[src/rtl/vga_pkg.sv]
// Shared VGA timing types, standard mode constants and the line/frame total helper.
package vga_pkg;

    typedef struct packed {
        logic [11:0] active;
        logic [11:0] fp;
        logic [11:0] sync;
        logic [11:0] bp;
    } vga_timing_t;

    typedef struct packed {
        vga_timing_t h;
        vga_timing_t v;
    } vga_mode_t;

    localparam vga_mode_t VGA_640x480 = '{
        h: '{active: 12'd640, fp: 12'd16, sync: 12'd96,  bp: 12'd48},
        v: '{active: 12'd480, fp: 12'd10, sync: 12'd2,   bp: 12'd33}
    };

    localparam vga_mode_t VGA_800x600 = '{
        h: '{active: 12'd800, fp: 12'd40, sync: 12'd128, bp: 12'd88},
        v: '{active: 12'd600, fp: 12'd1,  sync: 12'd4,   bp: 12'd23}
    };

    function automatic int unsigned total(vga_timing_t t);
        return 32'(t.active) + 32'(t.fp) + 32'(t.sync) + 32'(t.bp);
    endfunction

endpackage

[src/rtl/vga_delay_line.sv]
// Tick-enabled shift register; DEPTH of zero passes the input straight through.
module vga_delay_line #(
    parameter int unsigned WIDTH = 1,
    parameter int unsigned DEPTH = 2
) (
    input  logic             i_clk,
    input  logic             i_rst,
    input  logic             i_en,
    input  logic [WIDTH-1:0] i_d,
    output logic [WIDTH-1:0] o_q
);

    if (DEPTH == 0) begin : g_pass
        logic w_unused;
        assign w_unused = ^{i_clk, i_rst, i_en};
        assign o_q      = i_d;
    end else begin : g_pipe
        logic [WIDTH-1:0] r_pipe [DEPTH];

        always_ff @(posedge i_clk) begin
            if (i_rst) begin
                for (int i = 0; i < DEPTH; i++) r_pipe[i] <= '0;
            end else if (i_en) begin
                r_pipe[0] <= i_d;
                for (int i = 1; i < DEPTH; i++) r_pipe[i] <= r_pipe[i-1];
            end
        end

        assign o_q = r_pipe[DEPTH-1];
    end

endmodule

[src/rtl/vga_timing_gen.sv]
// VGA raster timing generator: pixel tick divider, h/v counters, renderer request
// and a latency-matched sync/blank/colour output stage, all on CLK50MHZ.
module vga_timing_gen
    import vga_pkg::*;
#(
    parameter int unsigned H_ACTIVE = 32'(VGA_640x480.h.active),
    parameter int unsigned H_FP     = 32'(VGA_640x480.h.fp),
    parameter int unsigned H_SYNC   = 32'(VGA_640x480.h.sync),
    parameter int unsigned H_BP     = 32'(VGA_640x480.h.bp),
    parameter int unsigned V_ACTIVE = 32'(VGA_640x480.v.active),
    parameter int unsigned V_FP     = 32'(VGA_640x480.v.fp),
    parameter int unsigned V_SYNC   = 32'(VGA_640x480.v.sync),
    parameter int unsigned V_BP     = 32'(VGA_640x480.v.bp),
    parameter int unsigned CLK_DIV  = 2,
    parameter bit          HS_POL   = 1'b0,
    parameter bit          VS_POL   = 1'b0,
    parameter int unsigned PIX_LAT  = 2,
    parameter int unsigned COLOR_W  = 8,
    localparam vga_timing_t H_CFG   = '{active: 12'(H_ACTIVE), fp: 12'(H_FP),
                                        sync: 12'(H_SYNC), bp: 12'(H_BP)},
    localparam vga_timing_t V_CFG   = '{active: 12'(V_ACTIVE), fp: 12'(V_FP),
                                        sync: 12'(V_SYNC), bp: 12'(V_BP)},
    localparam int unsigned H_TOTAL = total(H_CFG),
    localparam int unsigned V_TOTAL = total(V_CFG),
    localparam int unsigned HW      = $clog2(H_TOTAL),
    localparam int unsigned VW      = $clog2(V_TOTAL)
) (
    input  logic               CLK50MHZ,
    input  logic               reset,
    input  logic               enable,
    input  logic [COLOR_W-1:0] pix_r,
    input  logic [COLOR_W-1:0] pix_g,
    input  logic [COLOR_W-1:0] pix_b,
    output logic [HW-1:0]      pix_x,
    output logic [VW-1:0]      pix_y,
    output logic               pix_req,
    output logic               frame_start,
    output logic [COLOR_W-1:0] VGA_R,
    output logic [COLOR_W-1:0] VGA_G,
    output logic [COLOR_W-1:0] VGA_B,
    output logic               VGA_HS,
    output logic               VGA_VS,
    output logic               VGA_BLANK_N,
    output logic               VGA_CLK
);

    localparam int unsigned DW = $clog2(CLK_DIV);

    logic [DW-1:0]      r_div;
    logic               r_vclk;
    logic               r_run;
    logic [HW-1:0]      r_h;
    logic [VW-1:0]      r_v;
    logic               r_req, r_hs0, r_vs0;
    logic               r_frame;
    logic               r_vga_hs, r_vga_vs, r_vga_bn;
    logic [COLOR_W-1:0] r_vga_r, r_vga_g, r_vga_b;

    logic               w_tick;
    logic [DW-1:0]      w_div_nx;
    logic [HW-1:0]      w_h_nx;
    logic [VW-1:0]      w_v_nx;
    logic               w_req_nx, w_hs_nx, w_vs_nx;
    logic [2:0]         w_dly;
    logic               w_hsd, w_vsd, w_actd;

    assign w_tick   = enable && (r_div == DW'(CLK_DIV - 1));
    assign w_div_nx = w_tick ? '0 : r_div + 1'b1;

    // The first tick after reset presents (0,0) instead of advancing past it.
    always_comb begin
        w_h_nx = r_h;
        w_v_nx = r_v;
        if (r_run) begin
            if (r_h == HW'(H_TOTAL - 1)) begin
                w_h_nx = '0;
                w_v_nx = (r_v == VW'(V_TOTAL - 1)) ? '0 : r_v + 1'b1;
            end else begin
                w_h_nx = r_h + 1'b1;
            end
        end
    end

    assign w_req_nx = (32'(w_h_nx) < H_ACTIVE) && (32'(w_v_nx) < V_ACTIVE);
    assign w_hs_nx  = (32'(w_h_nx) >= H_ACTIVE + H_FP) &&
                      (32'(w_h_nx) <  H_ACTIVE + H_FP + H_SYNC);
    assign w_vs_nx  = (32'(w_v_nx) >= V_ACTIVE + V_FP) &&
                      (32'(w_v_nx) <  V_ACTIVE + V_FP + V_SYNC);

    vga_delay_line #(
        .WIDTH (3),
        .DEPTH (PIX_LAT)
    ) u_dly (
        .i_clk (CLK50MHZ),
        .i_rst (reset),
        .i_en  (w_tick),
        .i_d   ({r_hs0, r_vs0, r_req}),
        .o_q   (w_dly)
    );

    assign {w_hsd, w_vsd, w_actd} = w_dly;

    always_ff @(posedge CLK50MHZ) begin
        if (reset) begin
            r_div    <= '0;
            r_vclk   <= 1'b0;
            r_run    <= 1'b0;
            r_h      <= '0;
            r_v      <= '0;
            r_req    <= 1'b0;
            r_hs0    <= 1'b0;
            r_vs0    <= 1'b0;
            r_frame  <= 1'b0;
            r_vga_hs <= ~HS_POL;
            r_vga_vs <= ~VS_POL;
            r_vga_bn <= 1'b0;
            r_vga_r  <= '0;
            r_vga_g  <= '0;
            r_vga_b  <= '0;
        end else begin
            r_frame <= 1'b0;
            if (enable) begin
                r_div  <= w_div_nx;
                r_vclk <= (w_div_nx >= DW'(CLK_DIV / 2));
            end
            if (w_tick) begin
                r_run    <= 1'b1;
                r_h      <= w_h_nx;
                r_v      <= w_v_nx;
                r_req    <= w_req_nx;
                r_hs0    <= w_hs_nx;
                r_vs0    <= w_vs_nx;
                r_frame  <= (w_h_nx == '0) && (w_v_nx == '0);
                r_vga_hs <= w_hsd ? HS_POL : ~HS_POL;
                r_vga_vs <= w_vsd ? VS_POL : ~VS_POL;
                r_vga_bn <= w_actd;
                r_vga_r  <= w_actd ? pix_r : '0;
                r_vga_g  <= w_actd ? pix_g : '0;
                r_vga_b  <= w_actd ? pix_b : '0;
            end
        end
    end

    assign pix_x       = r_h;
    assign pix_y       = r_v;
    assign pix_req     = r_req;
    assign frame_start = r_frame;
    assign VGA_HS      = r_vga_hs;
    assign VGA_VS      = r_vga_vs;
    assign VGA_BLANK_N = r_vga_bn;
    assign VGA_R       = r_vga_r;
    assign VGA_G       = r_vga_g;
    assign VGA_B       = r_vga_b;
    assign VGA_CLK     = r_vclk;

endmodule

[config.mk]
export PLATFORM = asap7
export DESIGN_NAME = vga_timing_gen
export DESIGN_NICKNAME = d
export VERILOG_FILES = /design/src/rtl/vga_pkg.sv /design/src/rtl/vga_delay_line.sv /design/src/rtl/vga_timing_gen.sv
export SDC_FILE = /design/constraint.sdc
export NUM_CORES = 1
export LEC_CHECK = 0
export CORE_ASPECT_RATIO = 0.8
export CORE_UTILIZATION = 40
export CORNER = TC
export DETAILED_ROUTE_END_ITERATION = 7
export DONT_BUFFER_PORTS = 1
export GPL_ROUTABILITY_DRIVEN = 0
export PLACE_DENSITY_LB_ADDON = 0.05
export SLEW_MARGIN = 20
export SYNTH_ARGS = -nofsm -noshare
export SYNTH_HDL_FRONTEND = slang
export SYNTH_SLANG_ARGS = --single-unit
[constraint.sdc]
# times in ps, capacitances in fF
create_clock -name CLK50MHZ -period 325 [get_ports CLK50MHZ]
set_clock_uncertainty 5 [all_clocks]
set_input_delay 65 -clock CLK50MHZ [delete_from_list [all_inputs] [get_ports CLK50MHZ]]
set_output_delay 65 -clock CLK50MHZ [all_outputs]
set_load 5 [all_outputs]
[asap7_excerpts/config.mk]
# Some lines of asap7/config.mk
# The design's config.mk overrides what is set with ?=.
export DONT_USE_CELLS          = *x1p*_ASAP7* *xp*_ASAP7*
export DONT_USE_CELLS          += SDF* ICG*
export IO_PLACER_H             ?= M4
export IO_PLACER_V             ?= M5
export PLACE_DENSITY ?= 0.60
export MIN_ROUTING_LAYER       ?= M2
export MIN_CLK_ROUTING_LAYER   ?= M4
export MAX_ROUTING_LAYER       ?= M7
[asap7_excerpts/tech.lef]
# Some lines of asap7/lef/asap7_tech_1x_201209.lef
LAYER M1
  TYPE ROUTING ;
  DIRECTION VERTICAL ;
  PITCH 0.036 ;
  WIDTH 0.018 ;
END M1
LAYER M2
  TYPE ROUTING ;
  DIRECTION HORIZONTAL ;
  WIDTH 0.018 ;
  PITCH 0.045 0.036 ;
END M2
LAYER M3
  TYPE ROUTING ;
  DIRECTION VERTICAL ;
  PITCH 0.036 ;
  WIDTH 0.018 ;
END M3
LAYER M4
  TYPE ROUTING ;
  DIRECTION HORIZONTAL ;
  PITCH 0.048 ;
  WIDTH 0.024 ;
END M4
LAYER M5
  TYPE ROUTING ;
  DIRECTION VERTICAL ;
  PITCH 0.048 ;
  WIDTH 0.024 ;
END M5
LAYER M6
  TYPE ROUTING ;
  DIRECTION HORIZONTAL ;
  PITCH 0.064 ;
  WIDTH 0.032 ;
END M6
LAYER M7
  TYPE ROUTING ;
  DIRECTION VERTICAL ;
  PITCH 0.064 ;
  WIDTH 0.032 ;
  TYPE ROUTING ;
  DIRECTION VERTICAL ;
END M7
# Some lines of asap7/lef/asap7sc7p5t_28_R_1x_220121a.lef
SITE asap7sc7p5t
  CLASS CORE ;
  SIZE 0.054 BY 0.270 ;
END asap7sc7p5t
[asap7_excerpts/setRC.tcl]
# Some lines of asap7/setRC.tcl
# kohm/um and fF/um, for estimates until the routed wires are extracted.
set_layer_rc -layer M2 -resistance 4.62311E-02 -capacitance 1.84542E-01
set_layer_rc -layer M3 -resistance 3.63251E-02 -capacitance 1.53955E-01
set_layer_rc -layer M4 -resistance 2.03083E-02 -capacitance 1.89434E-01
set_layer_rc -layer M5 -resistance 1.93005E-02 -capacitance 1.71593E-01
set_layer_rc -layer M6 -resistance 1.18619E-02 -capacitance 1.76146E-01
set_layer_rc -layer M7 -resistance 1.25311E-02 -capacitance 1.47030E-01
set_wire_rc -signal -resistance 3.23151E-02 -capacitance 1.73323E-01
set_wire_rc -clock -resistance 5.13971E-02 -capacitance 1.44549E-01
[asap7_excerpts/cells.lib]
/* Excerpt of the cell library that the flow read, with its values unchanged. Cells: for some kinds
   of gate, the type with the most instances after synthesis of the first run. Some cells of the
   worst setup path after synthesis of the first run are included. Delay tables are given for some
   arcs of that path. Further tables are examples, with their first few index points only. All files
   have the units and conditions of the first. Everything else is left out. */
/* asap7/lib/NLDM/asap7sc7p5t_AO_RVT_TT_nldm_211120.lib.gz */
library (asap7sc7p5t_AO_RVT_TT_nldm_211120) {
  delay_model : table_lookup;
  capacitive_load_unit (1,ff);
  leakage_power_unit : "1pW";
  time_unit : "1ps";
  voltage_unit : "1V";
  nom_temperature : 25;
  nom_voltage : 0.7;
  operating_conditions (PVT_0P7V_25C) {
    process : 1;
    temperature : 25;
    voltage : 0.7;
  }
  power_lut_template (power_template_7x7_x1) {
    variable_1 : input_transition_time;
    variable_2 : total_output_net_capacitance;
  }
  cell (AO32x1_ASAP7_75t_R) {
    area : 0.11664;
    leakage_power () {
      value : 118.948;
    }
    pin (Y) {
      direction : output;
      function : "(A1 * A2 * A3) + (B1 * B2)";
      internal_power () {
        related_pin : "B2";
        when : "(!A1 * !A2 * !A3 * B1)";
        rise_power (power_template_7x7_x1) {
          index_1 ("5, 10, 20");
          index_2 ("0.72, 1.44");
          values ( \
            "0.102733, 0.106459", \
            "0.100209, 0.103892", \
            "0.0963359, 0.0990869" \
          );
        }
      }
    }
    pin (A1) {
      direction : input;
      capacitance : 0.502399;
    }
    pin (A2) {
      direction : input;
      capacitance : 0.416872;
    }
    pin (A3) {
      direction : input;
      capacitance : 0.465327;
    }
    pin (B1) {
      direction : input;
      capacitance : 0.443051;
    }
    pin (B2) {
      direction : input;
      capacitance : 0.401133;
    }
  }
}
/* asap7/lib/NLDM/asap7sc7p5t_INVBUF_RVT_TT_nldm_220122.lib.gz */
library (asap7sc7p5t_INVBUF_RVT_TT_nldm_211120) {
  cell (INVx1_ASAP7_75t_R) {
    area : 0.04374;
    leakage_power () {
      value : 51.1588;
    }
    pin (Y) {
      direction : output;
      function : "!A";
    }
    pin (A) {
      direction : input;
      capacitance : 0.619928;
    }
  }
}
/* asap7/lib/NLDM/asap7sc7p5t_SEQ_RVT_TT_nldm_220123.lib */
library (asap7sc7p5t_SEQ_RVT_TT_nldm_220123) {
  power_lut_template (passive_power_template_7x1) {
    variable_1 : input_transition_time;
  }
  cell (DFFHQNx1_ASAP7_75t_R) {
    area : 0.2916;
    leakage_power () {
      value : 229.737;
    }
    pin (QN) {
      direction : output;
      function : "IQN";
    }
    pin (CLK) {
      direction : input;
      capacitance : 0.474736;
      internal_power () {
        when : "(!D * !QN)";
        fall_power (passive_power_template_7x1) {
          index_1 ("5, 10");
          values ( \
            "0.573837, 0.570405" \
          );
        }
      }
    }
    pin (D) {
      direction : input;
      capacitance : 0.558822;
    }
    ff (IQN,IQNN) {
      clocked_on : "CLK";
      next_state : "!D";
    }
  }
}
/* asap7/lib/NLDM/asap7sc7p5t_SIMPLE_RVT_TT_nldm_211120.lib.gz */
library (asap7sc7p5t_SIMPLE_RVT_TT_nldm_211120) {
  lu_table_template (delay_template_7x7_x1) {
    variable_1 : input_net_transition;
    variable_2 : total_output_net_capacitance;
  }
  cell (AND4x1_ASAP7_75t_R) {
    area : 0.10206;
    pin (Y) {
      direction : output;
      function : "(A * B * C * D)";
      timing () {
        related_pin : "B";
        timing_sense : positive_unate;
        timing_type : combinational;
        cell_rise (delay_template_7x7_x1) {
          index_1 ("5, 10, 20, 40, 80, 160, 320");
          index_2 ("0.72, 1.44, 2.88, 5.76, 11.52, 23.04, 46.08");
          values ( \
            "27.9987, 32.177, 39.1535, 51.4281, 74.5674, 120.1, 210.929", \
            "29.0644, 33.2194, 40.2012, 52.5087, 75.6358, 121.175, 212.004", \
            "31.2459, 35.3909, 42.3627, 54.6418, 77.7874, 123.332, 214.163", \
            "35.6354, 39.8292, 46.6872, 59.0501, 82.215, 127.782, 218.62", \
            "42.0412, 46.3338, 53.5603, 66.1227, 89.52, 135.085, 225.929", \
            "51.1618, 55.6198, 62.8849, 75.5051, 99.0719, 145.125, 235.973", \
            "64.4875, 69.4905, 77.0431, 90.1199, 113.503, 159.265, 250.59" \
          );
        }
      }
    }
    pin (A) {
      direction : input;
      capacitance : 0.59462;
    }
    pin (B) {
      direction : input;
      capacitance : 0.552521;
    }
    pin (C) {
      direction : input;
      capacitance : 0.549304;
    }
    pin (D) {
      direction : input;
      capacitance : 0.567779;
    }
  }
  cell (OR3x1_ASAP7_75t_R) {
    area : 0.08748;
    pin (Y) {
      direction : output;
      function : "(A) + (B) + (C)";
      timing () {
        related_pin : "C";
        timing_sense : positive_unate;
        timing_type : combinational;
        cell_fall (delay_template_7x7_x1) {
          index_1 ("5, 10, 20, 40, 80, 160, 320");
          index_2 ("0.72, 1.44, 2.88, 5.76, 11.52, 23.04, 46.08");
          values ( \
            "27.9606, 31.5357, 37.4773, 47.77, 66.8839, 104.335, 178.991", \
            "29.074, 32.6708, 38.621, 48.8835, 68.0187, 105.477, 180.134", \
            "31.1625, 34.7543, 40.6799, 50.9759, 70.111, 107.56, 182.219", \
            "34.8504, 38.4776, 44.4442, 54.7112, 73.8859, 111.315, 185.969", \
            "40.131, 43.9123, 50.0861, 60.5315, 79.814, 117.305, 191.944", \
            "47.9471, 51.9898, 58.5046, 69.3361, 88.8213, 126.511, 201.259", \
            "60.1479, 64.6324, 71.6151, 82.9485, 102.859, 140.383, 215.225" \
          );
        }
      }
    }
    pin (A) {
      direction : input;
      capacitance : 0.591509;
    }
    pin (B) {
      direction : input;
      capacitance : 0.553062;
    }
    pin (C) {
      direction : input;
      capacitance : 0.553348;
    }
  }
}
# Cells and area after synthesis of the first run, for the excerpt's cell types
[synth_cell_usage] cell="DFFHQNx1" n=59 total_area_um2=17.204
[synth_cell_usage] cell="INVx1" n=55 total_area_um2=2.406
[synth_cell_usage] cell="AO32x1" n=30 total_area_um2=3.499
[synth_cell_usage] cell="OR3x1" n=11 total_area_um2=0.962
[synth_cell_usage] cell="AND4x1" n=8 total_area_um2=0.816
[synth_cell_usage] cell="types not in the excerpt (24)" n=131 total_area_um2=14.478
[synth_cell_usage] cell="total" n=294 total_area_um2=39.366

# Worst setup path after synthesis of the first run, arc by arc
# OpenSTA, ideal clock, no wires.
[synth_path_start] kind="register -> register" launch_clock_arrival_ps=0.0
[synth_path_arcs] cell="DFFHQNx1" arc="CLK to QN" edge_in_out="rise to fall" input_slew_ps=0.0 load_fF=4.80 arc_delay_ps=65.5
[synth_path_arcs] cell="OR4x1" arc="D to Y" edge_in_out="fall to fall" input_slew_ps=47.0 load_fF=3.89 arc_delay_ps=58.4
[synth_path_arcs] cell="OR3x1" arc="C to Y" edge_in_out="fall to fall" input_slew_ps=35.5 load_fF=3.83 arc_delay_ps=47.0
[synth_path_arcs] cell="OR5x1" arc="E to Y" edge_in_out="fall to fall" input_slew_ps=33.3 load_fF=2.73 arc_delay_ps=61.6
[synth_path_arcs] cell="INVx1" arc="A to Y" edge_in_out="fall to rise" input_slew_ps=30.6 load_fF=0.97 arc_delay_ps=15.3
[synth_path_arcs] cell="AO32x1" arc="A2 to Y" edge_in_out="rise to rise" input_slew_ps=17.1 load_fF=0.55 arc_delay_ps=24.6
[synth_path_arcs] cell="AND4x1" arc="B to Y" edge_in_out="rise to rise" input_slew_ps=12.9 load_fF=0.56 arc_delay_ps=28.8
[synth_capture] t_arrival_ps=301.2 required_ps=299.5 setup_slack_ps=-1.7

==> impl_table.tex, run 1 <==
\begin{tabular}{lr}
\hline
Metric & Value \\
\hline
\multicolumn{2}{l}{\textbf{Clock tree}} \\
Clk sinks & 59 \\
CTS tree & done \\
CTS H-tree depth & 3 \\
TritonCTS Buffers & 9 \\
Max Buffers Root-to-Sink & 2 \\
Clock latency reported for the late side of the worst-skew pair & 62 ps \\
Buffer cell driving the clock tree root & BUFx4 \\
Clock transition at the registers of the reported paths & between 20 and 25 ps \\
\multicolumn{2}{l}{\textbf{Synth}} \\
Top cells by area, synth & DFFHQNx1 (44\%), AO32x1 (8.9\%), INVx1 (6.1\%) \\
Top post-synthesis cells by count & DFFHQNx1 (59), INVx1 (55), AO32x1 (30) \\
Leading cell type by number of instances after synthesis & DFFHQNx1 \\
Gate Count Post-Synth & just under 300 \\
Synthesized area per cell & 0.134 um2 \\
Share of synthesized flip-flops with an asynchronous set or reset & 0\% \\
Proportion of synthesized chip area in sequential cells & 43.7\% \\
Number of synthesized register bits & between 50 and 60 \\
Number of distinct library cells after synthesis & 29 \\
Top\_reg\_cell synth & DFFHQNx1 \\
Synth warn & 1 \\
Area leader, netlist & DFFHQNx1 \\
Mapped Nets & 321 \\
Top-area cell type share of the netlist area & 43.7\% \\
Netlist area before placement & 39.4 um2 \\
\multicolumn{2}{l}{\textbf{Timing}} \\
Unrepaired setup endpoints after global routing & no \\
Worst hold slack & 4.31 ps \\
Worst Slack Setup Final & 11.2 ps \\
Actual transition at the worst max-transition pin & around 140 ps \\
Setup tns final & 0 ps \\
Max Transition Viols Final & 0 \\
Ratio of final minimum period to clock period & 96.5\% \\
Slew Limit Headroom & 55.7\% \\
Final hold vios & 0 \\
Number of setup violations in the final report & 0 \\
Final critical path time including I/O delays and setup & approximately 310 ps \\
Maximum achievable frequency & 3190 MHz \\
\multicolumn{2}{l}{\textbf{Global route}} \\
Gr usage total & under 10\% \\
Via count of the first global-routing pass & 2675 \\
Pin count of the biggest net entering global routing & 26 \\
Global-route wire length before repair & 1330 um \\
Total global routing overflow & 0 \\
\multicolumn{2}{l}{\textbf{Detailed routing}} \\
Number of antenna-violating nets in the routed design & 0 \\
Via Count & 2913 \\
Routed length per placed instance & 2.06 um \\
Detailed-router iteration count before antenna repair & 4 \\
Final wirelength & 853 um \\
Final routed DRC violation total & 0 \\
Initial DRC Count & 62 \\
Via density per instance & 7.04 \\
\multicolumn{2}{l}{\textbf{Cells and area}} \\
Number of antenna cells inserted & 0 \\
Fill cells & 464 \\
Final Instance Area & 46.6 um2 \\
Fraction of final layout cells sized beyond drive strength 1 & about a third \\
Synth-to-Final Area Change & 18.5\% \\
Number of standard cells in the layout, taps in and fillers out & 414 \\
Share of the core filled with cells & 49.0\% \\
\# nets final & 372 \\
\multicolumn{2}{l}{\textbf{Placement}} \\
Buffers added on ports & 0 \\
Worst slack, placed & 6.25 ps \\
DP HPWL & 646 um \\
Area after detailed placement & 42.5 um2 \\
Cells after DPL & 371 \\
\multicolumn{2}{l}{\textbf{Worst setup path}} \\
Worst reg2reg path startpoint & r\_run \\
Biggest fanout along the worst timing path & 7 \\
Cell with the largest stage delay on the worst path & DFFHQNx1 \\
Crit-path cells & OR4x1, OR3x2, OR4x1, OA211x2, OA221x2, AO32x1 \\
Total buffers and inverters traversed by the critical path & 0 \\
Worst setup path startpoint & r\_run \\
FF-to-FF setup slack & 11 ps \\
CP arrival & roughly 370 ps \\
Startpoint class of the critical path & flop \\
Crit-path most repeated cell & OR4x1 \\
Top delay family on crit path & simple AND/OR/NAND/NOR gates \\
Required time of the critical path & roughly 380 ps \\
Type of the worst setup path & flop to flop \\
CP endpoint kind & flop \\
Instance count on the critical path & 6 \\
Reg-to-reg endpoint & r\_vs0 \\
CP max stage delay & 55 ps \\
Length in cells of the worst reg-to-reg path & 6 \\
CP endpoint & r\_vs0 \\
\multicolumn{2}{l}{\textbf{Power}} \\
Total power of the final layout & around 430 uW \\
Power density normalized to cell area & just over 9000 mW/mm2 \\
Leakage power figure & roughly 45 nW \\
Max rail drop VDD & 4.45 mV \\
\multicolumn{2}{l}{\textbf{Floorplanning}} \\
Total die area & 142 um2 \\
Initial standard-cell utilization of the core & 41.4\% \\
Floorplan core area & roughly 95 um2 \\
I/O pins & 77 \\
Number of cell rows & 32 \\
Die Span X & 13.1 um \\
Die Y & 10.9 um \\
\multicolumn{2}{l}{\textbf{Outcome}} \\
Status & completed \\
\multicolumn{2}{l}{\textbf{Job}} \\
Count of max-cap constraint violations & 0 \\
\multicolumn{2}{l}{\textbf{Hold path}} \\
Worst min path class & input port to flop \\
\hline
\end{tabular}
-- per-layer routing --
metal	vias up	global-route usage (%)	routed length, um
M1	1143	-	-
M2	1540	17.8	348
M3	172	12.0	353
M4	58	4.63	101
M5	0	2.74	49
M6	0	0	0
M7	-	0	0
-- sequential cells by signal (all words and copies together) (netlist names) --
| register | flops |
|---|---|
| VGA_HS | 1 |
| frame_start | 1 |
| pix_x | 10 |
| r_div | 1 |
| VGA_G | 8 |
| u_dly.g_pipe.r_pipe | 6 |
| pix_req | 1 |
| VGA_VS | 1 |
| VGA_B | 8 |
| r_vs0 | 1 |
| r_hs0 | 1 |
| VGA_BLANK_N | 1 |
| VGA_R | 8 |
| pix_y | 10 |
| r_run | 1 |
-- kinds of logic after synthesis --
group / share of synthesized area [%]
xor+xnor: 6.96
simple gates: 18.4
flops: 43.7
buf+inv: 10.0
compound gates: 20.9
-- repair_timing --
action	4_1_cts	5_1_grt
resized for setup	0	1
hold buffers	25	0
setup buffers	0	2
hold endpoints to repair	25	0
setup endpoints to repair	0	2
-- power breakdown --
group / leakage, nW / total [mW] / internal [mW] / switching, mW
clock network: 2.73 / 0.195 / 0.109 / 0.0861
registers: 12.9 / 0.216 / 0.215 / 0.000604
logic: 29.8 / 0.0224 / 0.00941 / 0.0130
-- area by class of cell --
class | instances | area, um2 | share of cell area (%)
clock buffer | 13 | 1.79 | 3.84
multi-input combinational | 161 | 18.2 | 39.1
tap | 64 | 1.87 | 4.00
timing repair buffer | 59 | 4.86 | 10.4
inverter | 55 | 2.41 | 5.16
clock inverter | 3 | 0.292 | 0.625
sequential | 59 | 17.2 | 36.9
-- cell usage in the layout, fill, tap and decap left out, types with 2 or more instances in the layout --
master and n:
DFFHQNx1 59, XNOR2x2 15, BUFx4 9, OR3x1 10, AND5x1 3, NOR3x1 3
OA211x2 4, OA22x2 2, AND2x2 9, INVx1 55, AO32x1 30, AND3x1 9
BUFx4f 2, OAI21x1 3, OA21x2 3, OR2x2 5, AOI21x1 3, NAND2x1 7
BUFx3 33, OR4x1 9, OR5x1 5, AND4x1 8, NOR2x1 6, OAI22x1 11
AO21x1 11, BUFx2 25
-- how the worst min path moves through the flow --
stage / startpoint / endpoint / slack (ps) / cells after the start
detailed placement: u_dly.g_pipe.r_pipe[0][4] / u_dly.g_pipe.r_pipe[0][4] / 48 / 1
CTS: reset / r_run / 3 / 2
finish: reset / r_run / 4 / 2
floorplan: u_dly.g_pipe.r_pipe[0][4] / u_dly.g_pipe.r_pipe[0][4] / 46 / 1
global placement: u_dly.g_pipe.r_pipe[0][4] / u_dly.g_pipe.r_pipe[0][4] / 48 / 1
global route: reset / r_run / 0.9 / 2
No activity file was read; power rests on OpenSTA's default activity.
==> run 2, diff against run 1 <==
- ABC_CLOCK_PERIOD_IN_PS: unset -> 330
- GPL_TIMING_DRIVEN: unset -> 0
- clock period: 325 -> 330 ps (I/O delays scaled with it)
==> run 2 against run 1 <==
Against the previous run: combinational power about the same; clock power up 16%; final cell count down 2.7%; critical path depth unchanged; critical path type unchanged; largest cell class unchanged.
==> impl_table.tex, run 2 (synthesis results as in run 1) <==
\begin{tabular}{lr}
\hline
Metric & Value \\
\hline
\multicolumn{2}{l}{\textbf{Worst setup path}} \\
Worst reg2reg path startpoint & pix\_x[2] \\
Required time of the critical path & 382 ps \\
Worst setup path startpoint & pix\_x[2] \\
Type of the worst setup path & flop to flop \\
CP max stage delay & approximately 64 ps \\
Total buffers and inverters traversed by the critical path & 0 \\
CP arrival & 378 ps \\
Cell with the largest stage delay on the worst path & DFFHQNx1 \\
Crit-path cells & OR4x1, OR3x2, OR4x1, XNOR2x1, OA221x2, AO32x1 \\
Startpoint class of the critical path & flop \\
CP endpoint kind & flop \\
Biggest fanout along the worst timing path & 7 \\
Crit-path most repeated cell & OR4x1 \\
Top delay family on crit path & simple AND/OR/NAND/NOR gates \\
\multicolumn{2}{l}{\textbf{Outcome}} \\
Status & completed \\
\multicolumn{2}{l}{\textbf{Timing}} \\
Actual transition at the worst max-transition pin & slightly below 90 ps \\
Maximum achievable frequency & 3070 MHz \\
Final hold vios & 0 \\
Worst hold slack & 3.55 ps \\
Unrepaired setup endpoints after global routing & yes \\
Max Transition Viols Final & 0 \\
Slew Limit Headroom & 72.7\% \\
Ratio of final minimum period to clock period & a little over nine tenths \\
Number of setup violations in the final report & 0 \\
Final critical path time including I/O delays and setup & 326 ps \\
Worst Slack Setup Final & 4.29 ps \\
\multicolumn{2}{l}{\textbf{Floorplanning}} \\
I/O pins & 77 \\
Initial standard-cell utilization of the core & between 40\% and 50\% \\
Number of cell rows & 32 \\
Total die area & 142 um2 \\
Die Y & 10.9 um \\
Die Span X & 13.1 um \\
Floorplan core area & approximately 95 um2 \\
\multicolumn{2}{l}{\textbf{Detailed routing}} \\
Number of antenna-violating nets in the routed design & 0 \\
M4 wire length & 106 um \\
Final wirelength & 853 um \\
Routed length per placed instance & 2.12 um \\
Via Count & 2924 \\
Via density per instance & 7.26 \\
Length of routed M3 wiring & 345 um \\
Initial DRC Count & 58 \\
DRT M2 WL & roughly 360 um \\
Detailed-router iteration count before antenna repair & 3 \\
Final routed DRC violation total & 0 \\
\multicolumn{2}{l}{\textbf{Placement}} \\
Buffers added on ports & 0 \\
DP HPWL & 624 um \\
Worst slack, placed & -19.2 ps \\
\multicolumn{2}{l}{\textbf{Job}} \\
Count of max-cap constraint violations & 0 \\
\multicolumn{2}{l}{\textbf{Hold path}} \\
Worst min path class & input port to flop \\
Hold Path Origin & reset \\
\multicolumn{2}{l}{\textbf{Power}} \\
Power density normalized to cell area & 10000 mW/mm2 \\
Max rail drop VDD & 4.54 mV \\
Total power of the final layout & about 460 uW \\
Leakage power figure & 43.9 nW \\
\multicolumn{2}{l}{\textbf{Clock tree}} \\
Buffer cell driving the clock tree root & BUFx4 \\
CTS H-tree depth & 3 \\
Clock latency reported for the late side of the worst-skew pair & 62 ps \\
Clk sinks & 59 \\
Clock transition at the registers of the reported paths & 21 ps \\
TritonCTS Buffers & 9 \\
CTS tree & done \\
Max Buffers Root-to-Sink & 2 \\
\multicolumn{2}{l}{\textbf{Global route}} \\
Global-route wire length before repair & 1310 um \\
Gr usage total & under 10\% \\
Via count of the first global-routing pass & roughly 2600 \\
Total global routing overflow & 0 \\
Pin count of the biggest net entering global routing & 12 \\
\multicolumn{2}{l}{\textbf{Cells and area}} \\
Fraction of final layout cells sized beyond drive strength 1 & 33.3\% \\
Commonest non-fill, non-tap cell in the layout & DFFHQNx1 \\
\# nets final & 361 \\
Leading cell types in the layout, fill and taps excluded & DFFHQNx1 (58), INVx1 (49), BUFx2 (38) \\
Share of the core filled with cells & between 40 and 50\% \\
Number of antenna cells inserted & 0 \\
Synth-to-Final Area Change & 17.2\% \\
\hline
\end{tabular}
run 2: power by group:
group | internal, mW | total, mW | switching [mW] | leakage, nW
Clock | 0.143 | 0.227 | 0.0839 | 3.49
Combinational | 0.00923 | 0.0224 | 0.0131 | 27.4
Sequential | 0.212 | 0.212 | 0.000519 | 13.0
Total | 0.364 | 0.462 | 0.0976 | 43.9
run 2: timing repair:
action                     4_1_cts  5_1_grt
hold buffers                    24        1
setup buffers                    2        2
pin swaps                        2       11
gates resized for setup          9        4
hold endpoints to repair        24        1
setup endpoints to repair        4        2
run 2: through the flow:
stage	instance area, um2	instances	TNS [ps]
3_5_place_dp	41.2	358	-34.0
2_1_floorplan	39.4	294	0
3_3_place_gp	41.2	358	-32.5
4_1_cts	45.8	400	0
6_report	46.1	403	0
5_1_grt	46.1	403	-3.62
run 2: final cells by class:
class | instances | area, um2
tap | 64 | 1.87
buffer | 19 | 1.65
sequential | 59 | 17.2
clock buffer | 14 | 2.32
fill | 483 | 49.0
clock inverter | 2 | 0.190
timing repair buffer | 29 | 2.17
multi-input combinational | 161 | 18.2
inverter | 55 | 2.51
run 2: worst paths after layout:
kind / end / slack [ps] / cells past startpoint
min: r_run / 4 / 2
min reg2reg: u_dly.g_pipe.r_pipe[0][2] / 46 / 1
max reg2reg: r_vs0 / 4 / 6
max: r_vs0 / 4 / 6
run 2: layer usage:
metal,GRT usage (%),vias up,share of wire [%]
M7,0,-,0
M6,0,0,0
M5,2.36,0,4.9
M4,4.80,54,12
M3,11.8,189,40
M2,17.6,1559,42
M1,-,1122,-
==> run 3, diff against run 2 <==
- ABC_AREA: unset -> 1
- CTS_CLUSTER_DIAMETER: unset -> 25
==> run 3 against run 2 <==
Against the previous run: clock power is 29% lower; core utilization is 4.1 points lower; combinational power is 18% lower; area after synthesis is 15% higher; final cell count is 7.9% higher; maximum frequency is 4.3% higher; sequential power hardly changed; worst hold slack better by 1.9 ps; count of clock-buffer cells in the layout is 3 lower; total power is 15% lower; critical path type unchanged; highest routed layer unchanged.
==> impl_table.tex, run 3 <==
\begin{tabular}{lr}
\hline
Metric & Value \\
\hline
\multicolumn{2}{l}{\textbf{Outcome}} \\
Status & completed \\
\multicolumn{2}{l}{\textbf{Placement}} \\
Buffers added on ports & 0 \\
Area after detailed placement & roughly 47 um2 \\
DP HPWL & between 700 and 800 um \\
Cells after DPL & 410 \\
\multicolumn{2}{l}{\textbf{Timing}} \\
Ratio of final minimum period to clock period & 94.6\% \\
Setup tns final & 0 ps \\
Max Transition Viols Final & 0 \\
Unrepaired setup endpoints after global routing & no \\
Final critical path time including I/O delays and setup & about 310 ps \\
Actual transition at the worst max-transition pin & 88.5 ps \\
Maximum achievable frequency & 3200 MHz \\
Final hold vios & 0 \\
Slew Limit Headroom & 72.4\% \\
Number of setup violations in the final report & 0 \\
\multicolumn{2}{l}{\textbf{Worst setup path}} \\
Biggest fanout along the worst timing path & 10 \\
Crit-path most repeated cell & NOR2x2 \\
Startpoint class of the critical path & flop \\
CP arrival & 357 ps \\
Required time of the critical path & between 300 and 400 ps \\
CP endpoint kind & flop \\
Cell with the largest stage delay on the worst path & DFFHQNx1 \\
Crit-path cells & INVx4, NAND2x2, NOR2x2, NAND3x2, NOR2x2, NOR2x2, NAND2x1, NOR2x1, NAND2x1, OAI21x1 \\
CP max stage delay & between 80 and 90 ps \\
Type of the worst setup path & flop to flop \\
\multicolumn{2}{l}{\textbf{Cells and area}} \\
Synth-to-Final Area Change & 9.63\% \\
Number of standard cells in the layout, taps in and fillers out & 435 \\
Leading cell types in the layout, fill and taps excluded & INVx1 (63), DFFHQNx1 (58), AO32x1 (26) \\
Fraction of final layout cells sized beyond drive strength 1 & 25.8\% \\
Commonest non-fill, non-tap cell in the layout & INVx1 \\
\# nets final & a little under 400 \\
Final Instance Area & about 50 um2 \\
Number of antenna cells inserted & 0 \\
\multicolumn{2}{l}{\textbf{Synth}} \\
Number of distinct library cells after synthesis & 32 \\
Top-area cell type share of the netlist area & 37.9\% \\
Mapped Nets & approximately 370 \\
Post-synthesis share of cell area spent on and, or, nand and nor gates & 25.8\% \\
Leading cell type by number of instances after synthesis & INVx1 \\
Share of synthesized flip-flops with an asynchronous set or reset & 0\% \\
Synth warn & 1 \\
Gate Count Post-Synth & 340 \\
Compound-gate portion of the synthesized area & 22.3\% \\
Proportion of synthesized chip area in sequential cells & 37.9\% \\
Number of synthesized register bits & 59 \\
Top\_reg\_cell synth & DFFHQNx1 \\
XOR/XNOR share of the synthesized area & under 10\% \\
Area leader, netlist & DFFHQNx1 \\
Share of synthesized cell area in full adder, half adder and majority cells & 0\% \\
Top cells by area, synth & DFFHQNx1 (38\%), AO32x1 (6.7\%), INVx1 (6.1\%) \\
Top post-synthesis cells by count & INVx1 (63), DFFHQNx1 (59), AO32x1 (26) \\
Netlist area before placement & 45.4 um2 \\
Largest family of logic cells by synthesized area & simple AND/OR/NAND/NOR gates \\
Synthesized area per cell & 0.134 um2 \\
\multicolumn{2}{l}{\textbf{Detailed routing}} \\
Final routed DRC violation total & 0 \\
DRT M2 WL & around 430 um \\
Number of antenna-violating nets in the routed design & 0 \\
Initial DRC Count & 61 \\
Length of routed M3 wiring & 354 um \\
Via Count & 2910 \\
M4 wire length & between 60 and 70 um \\
Detailed-router iteration count before antenna repair & 4 \\
Routed length per placed instance & 2.09 um \\
Highest metal layer with signal wires & M5 \\
Via density per instance & 6.69 \\
Final wirelength & 910 um \\
\multicolumn{2}{l}{\textbf{Global route}} \\
Gr usage total & 7.05\% \\
Total global routing overflow & 0 \\
Global-route wire length before repair & roughly 1400 um \\
Via count of the first global-routing pass & 2685 \\
Pin count of the biggest net entering global routing & 12 \\
\multicolumn{2}{l}{\textbf{Clock tree}} \\
Clk sinks & just under 60 \\
Setup Fix Bufs, Post-CTS & 0 \\
Buffer cell driving the clock tree root & BUFx4 \\
Clock transition at the registers of the reported paths & 22 ps \\
TritonCTS Buffers & 9 \\
Max Buffers Root-to-Sink & 2 \\
CTS tree & done \\
CTS H-tree depth & 3 \\
Clock latency reported for the late side of the worst-skew pair & 62 ps \\
\multicolumn{2}{l}{\textbf{Power}} \\
Share of power burned in the clock network & 41.0\% \\
Total power of the final layout & 392 uW \\
Max rail drop VDD & 2.45 mV \\
Cell Int Power & 292 uW \\
Net switching fraction of the power & 25.4\% \\
Combinational Power Share & 4.7\% \\
Leakage power figure & approximately 44 nW \\
Portion of total power attributed to sequential cells & 54.3\% \\
Power density normalized to cell area & 7860 mW/mm2 \\
Net switching component of the power & 99.5 uW \\
\multicolumn{2}{l}{\textbf{Floorplanning}} \\
Die Y & 11.5 um \\
Number of cell rows & 35 \\
Floorplan core area & between 100 and 150 um2 \\
Die Span X & 13.9 um \\
I/O pins & 77 \\
Total die area & 160 um2 \\
Initial standard-cell utilization of the core & between 40\% and 50\% \\
\multicolumn{2}{l}{\textbf{Hold path}} \\
Worst min path class & input port to flop \\
\multicolumn{2}{l}{\textbf{Job}} \\
Count of max-cap constraint violations & 0 \\
\hline
\end{tabular}
[run 3: area by class of cell]
cell class | instances | area, um2
Clock buffer | 11 | 1.24
Clock inverter | 5 | 0.423
Multi-Input combinational cell | 191 | 23.1
Sequential cell | 59 | 17.2
Fill cell | 563 | 62.5
Inverter | 71 | 3.32
Tap cell | 70 | 2.04
Buffer | 19 | 1.76
Timing Repair Buffer | 9 | 0.656
[run 3: layer usage]
metal | vias up | GRT usage (%)
M1 | 1153 | -
M2 | 1569 | 17.3
M3 | 126 | 11.1
M4 | 62 | 3.59
M5 | 0 | 3.13
M6 | 0 | 0
M7 | - | 0
[run 3: worst paths after layout]
check / cells past startpoint / from / slack [ps] / endpoint
setup / recovery: 10 / pix_x[8] / 18 / r_vs0
hold / removal: 1 / pix_b[1] / 5 / VGA_B[1]
setup reg to reg: 10 / pix_x[8] / 18 / r_vs0
hold reg to reg: 1 / r_hs0 / 45 / u_dly.g_pipe.r_pipe[0][2]
[run 3: cell families after synthesis]
logic type,after synthesis
AOI/OAI and AO/OA,84
xor gates and xnor gates,8
buffers and inverters,90
DFF,59
and+or+nand+nor,99
[run 3: critical path, delay by kind of cell, from the launching register on]
kind | cells | cell delay (ps)
and+or+nand+nor | 8 | 166
buffers and inverters | 1 | 28
AOI/OAI and AO/OA | 1 | 13
DFF | 1 | 81
[run 3: repair_timing]
item,in CTS,in global routing
gates resized for setup,0,1
endpoints found under the hold margin,0,9
hold buffers,0,9
setup endpoints to repair,0,2
[run 3: power by group through the flow]
stage               clock network, mW  logic, mW  registers (mW)
floorplan                           0     0.0138           0.222
global placement                    0     0.0169           0.222
detailed placement                  0     0.0168           0.222
CTS                             0.164     0.0169           0.213
global route                    0.172     0.0195           0.213
finish                          0.161     0.0184           0.213
[run 3: stage by stage]
step	setup slack [ps]	utilization, %	hold slack, ps
final	17.7	44.4	5.41
after global routing	4.23	44.4	0.811
after CTS	2.72	43.8	1.36
after detailed placement	1.44	42.3	46.5
after global placement	1.46	42.3	46.2
after floorplan	24.8	-	44.9
